`config.mk`:
```
export PLATFORM = ihp-sg13g2
export DESIGN_NAME = multi_cycle_cu
export DESIGN_NICKNAME = d
export VERILOG_FILES = /design/src/rtl/multi_cycle_cu.sv
export SDC_FILE = /design/constraint.sdc
export NUM_CORES = 1
export LEC_CHECK = 0
export BUFFER_PORTS_ARGS = -buffer_cell sg13g2_buf_2
export CAP_MARGIN = 20
export CELL_PAD_IN_SITES_DETAIL_PLACEMENT = 1
export CELL_PAD_IN_SITES_GLOBAL_PLACEMENT = 1
export CORE_MARGIN = 24
export CORE_UTILIZATION = 30
export CTS_CLUSTER_SIZE = 8
export DETAILED_ROUTE_END_ITERATION = 16
export GPL_TIMING_DRIVEN = 0
export PLACE_DENSITY_LB_ADDON = 0.1
export SLEW_MARGIN = 5
export SYNTH_ARGS = -nofsm -noshare
export SYNTH_HDL_FRONTEND = slang
export SYNTH_SLANG_ARGS = --single-unit
```
`constraint.sdc`:
```
create_clock -name CLK -period 1.4 [get_ports CLK]
set_clock_uncertainty 0.2 [all_clocks]
set_input_delay 0.28 -clock CLK [delete_from_list [all_inputs] [get_ports CLK]]
set_output_delay 0.28 -clock CLK [all_outputs]
set_load 0.05 [all_outputs]
```
`src/rtl/multi_cycle_cu.sv`:
```
// Multi-cycle RISC-V control unit.
// Runs FETCH -> DECODE -> EXEC -> [MEM] -> [WB] for each instruction.
// All control outputs are decoded from the current state, the registered
// instruction class and the handshake inputs. Unsupported opcodes end in a
// TRAP state that only reset can leave.
module multi_cycle_cu (
  input  logic        CLK,
  input  logic        RSTN,
  input  logic [31:0] INST,
  input  logic        IMEM_RDY,
  input  logic        DMEM_RDY,
  input  logic        BR_TAKEN,
  output logic        IMEM_REQ,
  output logic        IR_WE,
  output logic        DMEM_REQ,
  output logic        DMEM_WE,
  output logic        REG_WE,
  output logic        PC_WE,
  output logic [1:0]  PC_SEL,
  output logic [1:0]  WB_SEL,
  output logic [2:0]  ALU_INST,
  output logic        ILLEGAL,
  output logic        INSTRET
);

  typedef enum logic [2:0] {
    S_IDLE, S_FETCH, S_DECODE, S_EXEC, S_MEM, S_WB, S_TRAP
  } state_t;

  // C_NONE doubles as the reset value and the "unsupported opcode" marker.
  typedef enum logic [3:0] {
    C_NONE, C_LUI, C_AUIPC, C_JAL, C_JALR, C_BRANCH,
    C_LOAD, C_STORE, C_OPIMM, C_OP
  } cls_t;

  state_t     r_state;
  state_t     w_next;
  cls_t       r_cls;
  cls_t       w_dec_cls;
  logic       r_started;
  logic [2:0] w_alu_code;

  // Only the opcode field steers the control unit.
  logic w_unused_inst;
  assign w_unused_inst = ^INST[31:7];

  // Classify the opcode field of the instruction register.
  always_comb begin
    // NOTE: every combinational output gets a default before the case so no
    // path leaves it unassigned, which would otherwise infer a latch.
    w_dec_cls = C_NONE;
    case (INST[6:0])
      7'b0110111: w_dec_cls = C_LUI;
      7'b0010111: w_dec_cls = C_AUIPC;
      7'b1101111: w_dec_cls = C_JAL;
      7'b1100111: w_dec_cls = C_JALR;
      7'b1100011: w_dec_cls = C_BRANCH;
      7'b0000011: w_dec_cls = C_LOAD;
      7'b0100011: w_dec_cls = C_STORE;
      7'b0010011: w_dec_cls = C_OPIMM;
      7'b0110011: w_dec_cls = C_OP;
      default:    w_dec_cls = C_NONE;
    endcase
  end

  // Map the registered class onto the ALU control decoder's class code.
  always_comb begin
    w_alu_code = 3'd0;
    case (r_cls)
      C_JALR, C_LOAD, C_STORE: w_alu_code = 3'd1;
      C_OPIMM:                 w_alu_code = 3'd2;
      C_BRANCH:                w_alu_code = 3'd3;
      C_OP:                    w_alu_code = 3'd4;
      default:                 w_alu_code = 3'd0;
    endcase
  end

  // State register; reset drops straight into IDLE, so every output falls
  // without waiting for a clock edge.
  always_ff @(posedge CLK or negedge RSTN) begin
    if (!RSTN) begin
      // NOTE: sequential state uses non-blocking assignments so every flop
      // samples the pre-edge values regardless of statement order.
      r_state <= S_IDLE;
    end else begin
      r_state <= w_next;
    end
  end

  // Class captured in DECODE and held until it is overwritten by the next
  // DECODE; r_started gives one full IDLE cycle after reset release.
  always_ff @(posedge CLK or negedge RSTN) begin
    if (!RSTN) begin
      r_cls     <= C_NONE;
      r_started <= 1'b0;
    end else begin
      r_started <= 1'b1;
      if (r_state == S_DECODE) begin
        r_cls <= w_dec_cls;
      end
    end
  end

  // Next-state and control-output decode.
  always_comb begin
    w_next   = r_state;
    IMEM_REQ = 1'b0;
    IR_WE    = 1'b0;
    DMEM_REQ = 1'b0;
    DMEM_WE  = 1'b0;
    REG_WE   = 1'b0;
    PC_WE    = 1'b0;
    PC_SEL   = 2'd0;
    WB_SEL   = 2'd0;
    ALU_INST = 3'd0;
    ILLEGAL  = 1'b0;
    INSTRET  = 1'b0;
    case (r_state)
      S_IDLE: begin
        if (r_started) begin
          w_next = S_FETCH;
        end
      end
      S_FETCH: begin
        IMEM_REQ = 1'b1;
        if (IMEM_RDY) begin
          IR_WE  = 1'b1;
          w_next = S_DECODE;
        end
      end
      S_DECODE: begin
        w_next = (w_dec_cls == C_NONE) ? S_TRAP : S_EXEC;
      end
      S_EXEC: begin
        ALU_INST = w_alu_code;
        case (r_cls)
          C_BRANCH: begin
            // Branches retire here; not-taken falls through to PC+4.
            PC_WE   = 1'b1;
            PC_SEL  = BR_TAKEN ? 2'd1 : 2'd0;
            INSTRET = 1'b1;
            w_next  = S_FETCH;
          end
          C_LOAD, C_STORE: w_next = S_MEM;
          default:         w_next = S_WB;
        endcase
      end
      S_MEM: begin
        ALU_INST = w_alu_code;
        DMEM_REQ = 1'b1;
        DMEM_WE  = (r_cls == C_STORE);
        if (DMEM_RDY) begin
          if (r_cls == C_STORE) begin
            PC_WE   = 1'b1;
            INSTRET = 1'b1;
            w_next  = S_FETCH;
          end else begin
            w_next = S_WB;
          end
        end
      end
      S_WB: begin
        // rd = x0 is still written; the register file discards it.
        REG_WE  = 1'b1;
        PC_WE   = 1'b1;
        INSTRET = 1'b1;
        w_next  = S_FETCH;
        case (r_cls)
          C_LOAD:        WB_SEL = 2'd1;
          C_JAL, C_JALR: WB_SEL = 2'd2;
          C_LUI:         WB_SEL = 2'd3;
          default:       WB_SEL = 2'd0;
        endcase
        case (r_cls)
          C_JAL:   PC_SEL = 2'd1;
          C_JALR:  PC_SEL = 2'd2;
          default: PC_SEL = 2'd0;
        endcase
      end
      S_TRAP: begin
        ILLEGAL = 1'b1;
      end
      default: begin
        w_next = S_IDLE;
      end
    endcase
  end

endmodule

```
# Word-level counts from Yosys, hierarchy flattened
# Index checks and enable logic that the tools add are counted.
# W data, S select, Z words.
[word_totals]
reg_bits = 8
out_inout_bits = 15
wordCells = 64
[op_classes]
n_eq_ne = 26
mux = 27
bitwise_logic = 1
n_reduce_logical = 7
[op_table]
columns = ["operator", "n"]
rows = [
  ["$pmux W4 S9", 1],
  ["$eq A7 B6 Y1 const B", 3],
  ["$eq A7 B7 Y1 const B", 3],
  ["$pmux W3 S7", 1],
  ["$mux W3", 6],
  ["$eq A4 B3 Y1 const B", 4],
  ["$eq A7 B5 Y1 const B", 2],
  ["$mux W1", 12],
  ["$pmux W3 S4", 1],
  ["$eq A3 B3 Y1 const B", 3],
  ["$eq A4 B4 Y1 const B", 2],
  ["$pmux W2 S2", 2],
  ["$eq A7 B2 Y1 const B", 1],
  ["$eq A3 B2 Y1 const B", 2],
  ["$ne A2 B2 Y1 const B", 3],
  ["$pmux W2 S3", 1],
  ["$pmux W3 S2", 1],
  ["$reduce_or A2 Y1", 3],
  ["$eq A4 B1 Y1 const B", 1],
  ["$eq A4 B2 Y1 const B", 1],
  ["$logic_not A4 Y1", 1],
  ["$reduce_and A4 Y1", 1],
  ["$eq A3 B1 Y1 const B", 1],
  ["$logic_not A3 Y1", 1],
  ["other kinds (4)", 4],
]

# Logic depth before layout (Yosys ltp)
# Gate-level depths: netlist (run 1).
[logic_depth]
ltp_word = 5
ltp_mapped = 6

# Worst setup path after synthesis (run 1)
# OpenSTA, ideal clock, no wires.
[synth_timing]
kind = "register to output"
startpoint = "register r_cls[2]"
endpoint = "output PC_WE"
t_arrival_ns = 1.263
slack_ns = -0.343
path_stages_with_launch = 5
n_path_buf = 1
path_cell_list = "dfrbpq_1 > nor2b_1 > nand3_1 > o21ai_1 > buf_1"
[synth_between]
elab_chain_len = 4
[synth_rtl]
columns = ["item", "line_no", "source"]
rows = [
  ["from (decl)", "38", "cls_t r_cls;"],
  ["from (signal assigned)", "99", "r_cls <= w_dec_cls;"],
  ["$eq A4 B3 Y1", "153", "if (r_cls == C_STORE) begin"],
  ["$mux W1 (2 in series)", "n/a", ""],
  ["$pmux W1 S3 *", "n/a", ""],
  ["to (decl)", "18", "output logic PC_WE,"],
]
# Every way passes the cells marked *; elsewhere a longest branch is shown, timed or not.

# Final worst setup path (run 1)
[layout_timing]
startpoint = "register r_cls[1]"
endpoint = "output WB_SEL[0]"
[layout_between]
elab_chain_len = 4
[layout_rtl]
columns = ["item", "line_no", "source"]
rows = [
  ["$eq A4 B3 Y1 / $eq A4 B2 Y1 (equally long branches)", "168", "case (r_cls)"],
  ["$reduce_or A2 Y1", "168", ""],
  ["$pmux W2 S3 *", "168", ""],
  ["$mux W2 *", "118", "case (r_state)"],
  ["to (decl)", "20", "output logic [1:0] WB_SEL,"],
]
# Marks and branches as above.

==> results of run 1 <==
[cell families (layout without fill, tap and decap cells)]
group | Yosys count | count (layout) | synth area share [%]
multiplexers | 2 | 2 | 3.17
AND/OR/NAND/NOR | 60 | 60 | 43.6
AO/OA/AOI/OAI | 21 | 21 | 15.9
buffers and inverters | 7 | 64 | 5.63
flip-flops | 8 | 8 | 31.2
other | 1 | 1 | 0.577
[layer usage]
layer | vias up | track usage (%)
Metal1 | 457 | -
Metal2 | 391 | 11.2
Metal3 | 15 | 6.04
Metal4 | 0 | 0
Metal5 | - | 0
[Yosys cell counts (2+ instances only)]
library cell	number	share of area [%]
nand2b_1	6	4.3
mux2_2	2	3.2
nor4_1	3	2.6
nand2_1	10	5.8
nor2_1	12	6.9
dfrbpq_1	8	31
nand2b_2	2	2.3
or2_1	3	2.2
inv_1	3	1.3
o21ai_1	11	7.9
and3_1	3	3.0
and2_1	2	1.4
nor3_1	4	2.9
nand3b_1	3	3.0
a21o_1	2	2.0
a21oi_1	7	5.1
nor2b_1	7	5.1
nand3_1	3	2.2
[registers in the layout, indices dropped and copies added (netlist names)]
name / count
r_started: 1
r_cls: 4
r_state: 3
[stage by stage]
| step | cell area (sq um) | hold slack (ps) | power [mW] | setup TNS (ps) |
|---|---|---|---|---|
| floorplan | 1320 | 146 | 0.945 | -270 |
| global placement | 1550 | 180 | 1.09 | -274 |
| detailed placement | 1570 | 185 | 1.12 | -1090 |
| CTS | 1950 | 175 | 1.42 | -313 |
| global route | 2040 | 183 | 1.56 | -1080 |
| finish | 2040 | 164 | 1.47 | -381 |
[worst min path at each step]
stage               start          to  slack (ps)  depth (start not counted)
2_1_floorplan  r_state[0]  r_state[0]         150                          2
3_3_place_gp     r_cls[2]    r_cls[2]         180                          1
3_5_place_dp     r_cls[2]    r_cls[2]         190                          1
4_1_cts          r_cls[3]    r_cls[3]         180                          1
5_1_grt              RSTN  r_state[0]         180                          1
6_report       r_state[0]  r_state[0]         160                          2
[worst register-to-register path, stage delays in order (launching register included)]
cell      delay (ps)
dfrbpq_2         210
nand2b_2         140
buf_1             80
buf_1             70
nand2b_2         150
or2_1            130
o21ai_1           70
[final cells by class]
cell class,count,area (sq um)
Buffer,1,14.5
Clock buffer,3,27.2
Fill cell,290,1850
Inverter,3,23.6
Multi-Input combinational cell,83,875
Sequential cell,8,405
Tie cell,1,7.26
Timing Repair Buffer,57,693
[placed cells by master (no fill, tap or decap), drive strengths merged]
cell,Yosys,routed
nand2,10,10
and2,2,2
mux2,2,2
nor3,4,4
dfrbpq,8,8
tiehi,1,1
nand3,3,3
nor4,3,3
and3,3,3
nor2b,8,8
a22oi,1,1
inv,3,3
o21ai,11,11
nand2b,8,8
a21oi,7,7
buf,4,61
nand3b,3,3
or2,3,3
nand4,1,1
nor2,12,12
a21o,2,2
[timing repair]
action | 4_1_cts | 5_1_grt
setup buffers | 25 | 4
endpoints found under the setup margin | 13 | 14
pin swaps | 12 | 6
resized for setup | 36 | 19
[power groups by stage]
stage | combinational, mW | clock (mW) | sequential [mW]
global placement | 0.623 | 0 | 0.465
detailed placement | 0.649 | 0 | 0.467
global route | 0.975 | 0.102 | 0.483
CTS | 0.854 | 0.0941 | 0.473
finish | 0.902 | 0.0926 | 0.475
floorplan | 0.494 | 0 | 0.451
==> impl_metrics.env, run 1 <==
export IMPL_cp_slowest_stage_delay_ps=190
export IMPL_die_h_um=113
export IMPL_grt_pass1_wl_um=5860
export IMPL_avgRoutedWirePerCell_um=24.2
export IMPL_dr_first_iter_drc_count=54
export IMPL_seq_power_share_pct=32.3
export IMPL_grt_max_degree=9
export IMPL_yosysWarnings=1
export IMPL_worstPathCellList="buf_8 -> nand2b_2 -> buf_2 -> o21ai_1 -> nor2b_1 -> buf_4"
export IMPL_period_minus_slack_ps=1490
export IMPL_dieArea_sq_um=12700
export IMPL_slew_violations=0
export IMPL_ant_nets=0
export IMPL_cp_arrival_ps=1010
export IMPL_grt_remaining_overflow=0
export IMPL_critPathLaunch="r_cls[1]"
export IMPL_syn_area_per_cell_sq_um=12.7
export IMPL_cts_tree="built"
export IMPL_setup_viol=8
export IMPL_reg2reg_slack_ps=210
export IMPL_cts_max_path_buffers=2
export IMPL_fin_crit_sh_pct=107
export IMPL_status="complete, but fails checks"
export IMPL_worst_slew_pin_slew_ps=151
export IMPL_drt_pass1_iter_count=4
export IMPL_cp_start_kind="register"
export IMPL_drc=0
export IMPL_fin_cells=156
export IMPL_coreArea_sq_um=3890
export IMPL_rsz0062_at_grt="true"
export IMPL_cap_violations=0
export IMPL_fmax_mhz=670
export IMPL_rr_worst_depth=6
export IMPL_io_buffers=26
export IMPL_dp_hpwl_um=2690
export IMPL_routed_wl_um=3780
export IMPL_p_sw_uw=557
export IMPL_p_sw_share_pct=37.9
export IMPL_grtUsageTotal_pct=4.15
export IMPL_setup_slack_ps=-91.9
export IMPL_synthCells=99
export IMPL_syn_nets=136
export IMPL_crit_buf_inv=3
export IMPL_antenna_found_initial=0
export IMPL_power_internal_uw=913
export IMPL_wl_metal2_um=2230
export IMPL_violations="setup timing"
export IMPL_path_class="reg2out"
export IMPL_required_ps=920
export IMPL_synth_distinct_cells=26
export IMPL_routed_top_layer="Metal4"
export IMPL_end_kind="output port"
export IMPL_start_util_pct=32.3
export IMPL_synthFlopType="dfrbpq_1"
export IMPL_finalHoldViolCount=0
export IMPL_reg2reg_from="r_state[2]"
export IMPL_crit_path_top_delay_cell="dfrbpq_2"
export IMPL_p_comb_share_pct=61.4
export IMPL_num_nets_final=195
export IMPL_utilization_pct=52.6
export IMPL_gp_congestion=0.503
export IMPL_dp_cells=128
export IMPL_crit_path_max_fanout=3
export IMPL_layout_drive_gt1_share_pct=44.9
export IMPL_p_clk_share_pct=6.3
export IMPL_htreeDepth=1
export IMPL_cts_sinks=8
export IMPL_cts_root_buf="buf_2"
export IMPL_die_w_um=113
export IMPL_fp_row_count=16
export IMPL_pin_count=52
export IMPL_drv_fanout=0
export IMPL_diodes=0
export IMPL_ctsHoldBuffers=0
export IMPL_insertion_delay_ps=160
export IMPL_crit_end="WB_SEL[0]"
export IMPL_cts_buffers=3
export IMPL_dp_slack_ps=-234
export IMPL_yosysSeqAreaShare_pct=31.2
export IMPL_route_metal4_wl_um=34
export IMPL_syn_area_sq_um=1260
export IMPL_grt_pass1_vias=909
export IMPL_cellPowerDensity_nw_per_um2=719
export IMPL_r2r_end="r_cls[1]"
export IMPL_leakagePower_nw=116
export IMPL_syn_to_final_growth_pct=62.6
export IMPL_vdd_drop_max_uv=5370
export IMPL_path_clk_slew_ps=50
export IMPL_route_metal3_wl_um=1520
export IMPL_via_per_inst=5.53
export IMPL_timing_slew_headroom_pct=94.0
export IMPL_worst_path_stages=6
export IMPL_n_tap_cell=0
export IMPL_synth_seq_cells=8
export IMPL_hp_class="reg2reg"
export IMPL_num_vias=863
export IMPL_crit_family="buffers and inverters"
Note: power is estimated with default switching activity, not from simulation.
==> run 2: changes to the inputs <==
--- a/config.mk
+++ b/config.mk
@@ -9,13 +9,14 @@
 export CAP_MARGIN = 20
 export CELL_PAD_IN_SITES_DETAIL_PLACEMENT = 1
 export CELL_PAD_IN_SITES_GLOBAL_PLACEMENT = 1
-export CORE_MARGIN = 24
-export CORE_UTILIZATION = 30
+export CORE_AREA = 24 24 87 90
 export CTS_CLUSTER_SIZE = 8
 export DETAILED_ROUTE_END_ITERATION = 16
+export DIE_AREA = 0 0 111 114
 export GPL_TIMING_DRIVEN = 0
 export PLACE_DENSITY_LB_ADDON = 0.1
 export SLEW_MARGIN = 5
 export SYNTH_ARGS = -nofsm -noshare
 export SYNTH_HDL_FRONTEND = slang
 export SYNTH_SLANG_ARGS = --single-unit
+export TNS_END_PERCENT = 1
==> constraint.sdc (replaced) <==
create_clock -name CLK -period 1.89 [get_ports CLK]
set_clock_uncertainty 0.2 [all_clocks]
set_input_delay 0.378 -clock CLK [delete_from_list [all_inputs] [get_ports CLK]]
set_output_delay 0.378 -clock CLK [all_outputs]
set_load 0.05 [all_outputs]
==> run 2 against run 1 <==
Net effect: the flow now finishes without violations; die area is 0.44% lower; first-iteration DRC count is 7.4% lower; clock power is 28% lower; sequential share of layout area rose by 5.4 points; total power down 42%; routed wire length decreased by 18%; via count down 13%; sequential power fell by 29%; design area shrank 24%; non-clock buffer count fell by 25; clock-buffer cell count did not move; register-to-register slack better by 480 ps; critical endpoint is now PC_WE; largest cell class unchanged.
==> impl_metrics.env, run 2 (synthesis gave the netlist of run 1 again) <==
export IMPL_status="finished clean"
export IMPL_drc=0
export IMPL_n_tap_cell=0
export IMPL_diodes=0
export IMPL_drt_pass1_iter_count=4
export IMPL_cts_sinks=8
export IMPL_route_metal4_wl_um=0
export IMPL_route_metal3_wl_um=1410
export IMPL_num_vias=748
export IMPL_path_clk_slew_ps=40
export IMPL_io_buffers=26
export IMPL_routed_wl_um=3090
export IMPL_htreeDepth=1
export IMPL_final_setup_tns_ps=0
export IMPL_antenna_found_initial=0
export IMPL_dieArea_sq_um=12700
export IMPL_dr_first_iter_drc_count=50
export IMPL_ant_nets=0
export IMPL_leakagePower_nw=133
export IMPL_path_class="reg2out"
export IMPL_cap_violations=0
export IMPL_coreArea_sq_um=3800
export IMPL_cts_buffers=3
export IMPL_grtUsageTotal_pct=3.47
export IMPL_worst_slew_pin_slew_ps=160
export IMPL_largest_register="r_cls"
export IMPL_routed_top_layer="Metal3"
export IMPL_timing_slew_headroom_pct=93.6
export IMPL_via_per_inst=5.71
export IMPL_ctsHoldBuffers=0
export IMPL_end_kind="output port"
export IMPL_fp_row_count=16
export IMPL_gp_congestion=0.511
export IMPL_dp_hpwl_um=2600
export IMPL_avgRoutedWirePerCell_um=23.6
export IMPL_rsz0062_at_grt="false"
export IMPL_die_h_um=114
export IMPL_period_minus_slack_ps=1770
export IMPL_grt_max_degree=9
export IMPL_largest_register_ffs=4
export IMPL_layout_drive_gt1_share_pct=30.5
export IMPL_grt_pass1_wl_um=4850
export IMPL_power_uw=855
export IMPL_wl_metal2_um=1680
export IMPL_syn_to_final_growth_pct=23.8
export IMPL_hp_class="reg2reg"
export IMPL_finalHoldViolCount=0
export IMPL_utilization_pct=40.9
export IMPL_cts_tree="built"
export IMPL_cts_max_path_buffers=2
export IMPL_crit_path_max_fanout=8
export IMPL_fmax_mhz=564
export IMPL_drv_fanout=0
export IMPL_grt_remaining_overflow=0
export IMPL_grt_pass1_vias=795
export IMPL_cts_setup_buffers=0
export IMPL_setup_viol=0
export IMPL_cellPowerDensity_nw_per_um2=549
export IMPL_pin_count=52
export IMPL_cp_start_kind="register"
export IMPL_biggestRegsByFlops="r_cls: 4 flops, r_state: 3 flops, r_started: 1 flops"
export IMPL_layout_common_cells="buf_2, nor2_1, o21ai_1, nand2_1, dfrbpq_1"
export IMPL_start_util_pct=33.1
export IMPL_vdd_drop_max_uv=5250
export IMPL_fin_crit_sh_pct=93.8
export IMPL_slew_violations=0
export IMPL_fillerInstances=303
export IMPL_layout_cells_most_common="buf_2"
export IMPL_num_nets_final=170
export IMPL_cts_root_buf="buf_2"
export IMPL_cp_arrival_ps=1200
export IMPL_required_ps=1310
export IMPL_insertion_delay_ps=160
export IMPL_die_w_um=111
==> run 2: metal layers <==
layer / vias to the layer above / global-route usage (%)
Metal4: 0 / 0
Metal5: - / 0
Metal3: 0 / 5.40
Metal1: 407 / -
Metal2: 341 / 8.95
==> run 2: worst max-delay path, cell delays in order, from the launching register on <==
cell	delay, ps
dfrbpq_1	180
buf_4	80
buf_1	130
nand2b_2	170
nor3_2	120
o21ai_1	80
o21ai_1	60
buf_1	90
buf_2	140
==> run 2: power by group <==
part	switching [mW]	internal [mW]
logic	0.262	0.189
clock network	0.0350	0.0313
registers	0.0353	0.302
==> run 2: cell type report <==
cell class	count	area, sq um	share of cell area [%]
multi-input combinational	83	800	51.4
timing repair buffer	29	259	16.7
tie	1	7.26	0.466
sequential	8	392	25.2
buffer	4	54.4	3.50
clock buffer	3	27.2	1.75
inverter	3	16.3	1.05
==> run 2: final timing paths <==
kind	start	to	slack [ps]	depth (start not counted)
worst max-delay path	r_cls[1]	PC_WE	120	8
min in group asynchronous	RSTN	r_started	280	1
worst min register to register	r_cls[3]	r_cls[3]	180	1
max in group asynchronous	RSTN	r_cls[1]	1180	1
worst min-delay path	r_cls[3]	r_cls[3]	180	1
worst max register to register	r_state[1]	r_cls[1]	690	6
==> run 2: timing repair <==
action	in CTS	in global routing
endpoints found under the hold margin	0	0
endpoints found under the setup margin	0	4
gates resized for setup	0	3
==> run 2: per-stage QoR <==
| step | cells | hold WS, ps | worst slack, ps | area [sq um] |
|---|---|---|---|---|
| floorplan | 99 | 138 | 48.7 | 1260 |
| global placement | 125 | 174 | 326 | 1490 |
| detailed placement | 128 | 177 | 236 | 1520 |
| CTS | 131 | 187 | 62.5 | 1540 |
| global route | 131 | 209 | 14.7 | 1560 |
| finish | 131 | 180 | 117 | 1560 |
==> run 3: changes to the inputs <==
--- a/config.mk
+++ b/config.mk
@@ -9,10 +9,9 @@
 export CAP_MARGIN = 20
 export CELL_PAD_IN_SITES_DETAIL_PLACEMENT = 1
 export CELL_PAD_IN_SITES_GLOBAL_PLACEMENT = 1
-export CORE_AREA = 24 24 87 90
+export CORE_UTILIZATION = 30
 export CTS_CLUSTER_SIZE = 8
 export DETAILED_ROUTE_END_ITERATION = 16
-export DIE_AREA = 0 0 111 114
 export GPL_TIMING_DRIVEN = 0
 export PLACE_DENSITY_LB_ADDON = 0.1
 export SLEW_MARGIN = 5
==> constraint.sdc (replaced) <==
create_clock -name CLK -period 1.89 [get_ports CLK]
set_clock_uncertainty 0.2 [all_clocks]
set_input_delay 0.189 -clock CLK [delete_from_list [all_inputs] [get_ports CLK]]
set_output_delay 0.189 -clock CLK [all_outputs]
set_load 0.05 [all_outputs]
==> run 3 against run 2 <==
Net effect: first-iteration DRC count rose by 8.0%; flip-flop and latch count unchanged; clock power up 5.9%; combinational power is 2% lower; sequential share of layout area up 0.24 points; routed wire length decreased by 5.6%; core utilization down 1.3 points; design area fell by 0.93%; sequential power about the same; clock-buffer cell count is the same; highest routed layer is now Metal4.
==> impl_metrics.env, run 3 (synthesis gave the netlist of run 1 again) <==
export IMPL_ctsHoldBuffers=0
export IMPL_worstHoldStart="IMEM_RDY"
export IMPL_cp_arrival_ps=1280
export IMPL_die_w_um=99.7
export IMPL_p_sw_uw=333
export IMPL_rr_worst_depth=6
export IMPL_grt_pass1_vias=803
export IMPL_via_per_inst=5.63
export IMPL_cts_resized_gates=0
export IMPL_end_kind="output port"
export IMPL_layout_cells_most_common="buf_2"
export IMPL_drc=0
export IMPL_finalHoldViolCount=0
export IMPL_layout_common_cells="buf_2, nor2_1, o21ai_1, nand2_1, dfrbpq_1"
export IMPL_cap_violations=0
export IMPL_power_uw=850
export IMPL_final_setup_tns_ps=0
export IMPL_seq_power_share_pct=39.6
export IMPL_timing_slew_headroom_pct=92.9
export IMPL_pin_count=52
export IMPL_rsz0062_at_grt="false"
export IMPL_diodes=0
export IMPL_insertion_delay_ps=160
export IMPL_coreArea_sq_um=3890
export IMPL_layout_drive_gt1_share_pct=28.2
export IMPL_dieArea_sq_um=9950
export IMPL_p_clk_share_pct=8.3
export IMPL_htreeDepth=1
export IMPL_largest_register="r_cls"
export IMPL_start_util_pct=32.3
export IMPL_period_minus_slack_ps=1660
export IMPL_grt_remaining_overflow=0
export IMPL_largest_register_ffs=4
export IMPL_fillerInstances=314
export IMPL_avgRoutedWirePerCell_um=22.3
export IMPL_path_clk_slew_ps=60
export IMPL_cellPowerDensity_nw_per_um2=551
export IMPL_num_vias=737
export IMPL_reg2reg_slack_ps=620
export IMPL_die_h_um=99.7
export IMPL_min_to="r_state[1]"
export IMPL_required_ps=1500
export IMPL_cts_buffers=3
export IMPL_dp_hpwl_um=2430
export IMPL_route_metal4_wl_um=25
export IMPL_fin_area_sq_um=1540
export IMPL_gp_congestion=0.489
export IMPL_ant_nets=0
export IMPL_drv_fanout=0
export IMPL_power_internal_uw=517
export IMPL_p_comb_share_pct=52.1
export IMPL_cts_setup_buffers=0
export IMPL_dr_first_iter_drc_count=54
export IMPL_setup_viol=0
export IMPL_routed_wl_um=2920
export IMPL_cp_start_kind="register"
export IMPL_io_buffers=26
export IMPL_reg2reg_from="r_state[1]"
export IMPL_grtUsageTotal_pct=4.31
export IMPL_p_sw_share_pct=39.2
export IMPL_n_tap_cell=0
export IMPL_wl_metal2_um=1500
export IMPL_path_class="reg2out"
export IMPL_syn_to_final_growth_pct=22.7
export IMPL_fin_crit_sh_pct=88.1
export IMPL_drt_pass1_iter_count=4
export IMPL_dpl_cell_area_sq_um=1520
export IMPL_fp_row_count=16
export IMPL_r2r_end="r_cls[1]"
export IMPL_crit_path_max_fanout=8
export IMPL_slew_violations=0
export IMPL_cts_sinks=8
export IMPL_min_path_cells=3
export IMPL_cts_root_buf="buf_2"
export IMPL_cts_tree="built"
export IMPL_route_metal3_wl_um=1390
export IMPL_biggestRegsByFlops="r_cls: 4 flops, r_state: 3 flops, r_started: 1 flops"
export IMPL_status="finished clean"
export IMPL_leakagePower_nw=139
export IMPL_worst_slew_pin_slew_ps=177
export IMPL_cts_max_path_buffers=2
export IMPL_antenna_found_initial=0
export IMPL_fmax_mhz=601
export IMPL_num_nets_final=170
export IMPL_grt_max_degree=9
export IMPL_hp_class="in2reg"
export IMPL_vdd_drop_max_uv=2840
export IMPL_grt_pass1_wl_um=4640
run 3: worst max-delay path, cell delays in order (launching register included):
cell,delay [ps]
dfrbpq_1,200
buf_8,70
buf_1,160
nand2b_2,110
nor2_1,170
nor2_1,100
nor3_1,120
buf_2,170
run 3: power groups by stage:
| stage | logic [mW] | registers [mW] | clock network (mW) |
|---|---|---|---|
| detailed placement | 0.447 | 0.341 | 0 |
| global placement | 0.431 | 0.341 | 0 |
| CTS | 0.448 | 0.338 | 0.0714 |
| global route | 0.487 | 0.343 | 0.0783 |
| floorplan | 0.338 | 0.330 | 0 |
| finish | 0.444 | 0.337 | 0.0703 |
run 3: per-stage QoR:
stage | hold slack, ps | setup slack [ps] | instances | util, %
detailed placement | 175 | 422 | 128 | 38.9
CTS | 67.4 | 233 | 131 | 39.6
global route | 64.9 | 59.5 | 131 | 39.6
global placement | 175 | 520 | 125 | 38.4
floorplan | 86.0 | 238 | 99 | -
finish | 71.3 | 225 | 131 | 39.6
run 3: area by class of cell:
class	count	area [sq um]	area share, %
multi-input cells	83	787	51.1
inverters	3	16.3	1.06
plain buffers	4	54.4	3.53
repair buffers	29	258	16.7
flip-flops and latches	8	392	25.4
tie cells	1	7.26	0.471
clock buffers	3	27.2	1.76
run 3: how the worst max path moves through the flow:
stage | start | endpoint | cells past startpoint
finish | r_state[1] | ALU_INST[2] | 7
global route | r_state[1] | ALU_INST[2] | 7
CTS | r_state[1] | ALU_INST[2] | 7
detailed placement | r_cls[1] | PC_WE | 8
global placement | r_cls[2] | PC_WE | 5
floorplan | r_cls[2] | PC_WE | 4
run 3: per-layer routing:
| metal | vias up | GRT usage [%] | share of wire, % |
|---|---|---|---|
| Metal2 | 325 | 11.2 | 51 |
| Metal3 | 5 | 6.62 | 48 |
| Metal1 | 407 | - | - |
| Metal5 | - | 0 | 0 |
| Metal4 | 0 | 0 | 0.86 |
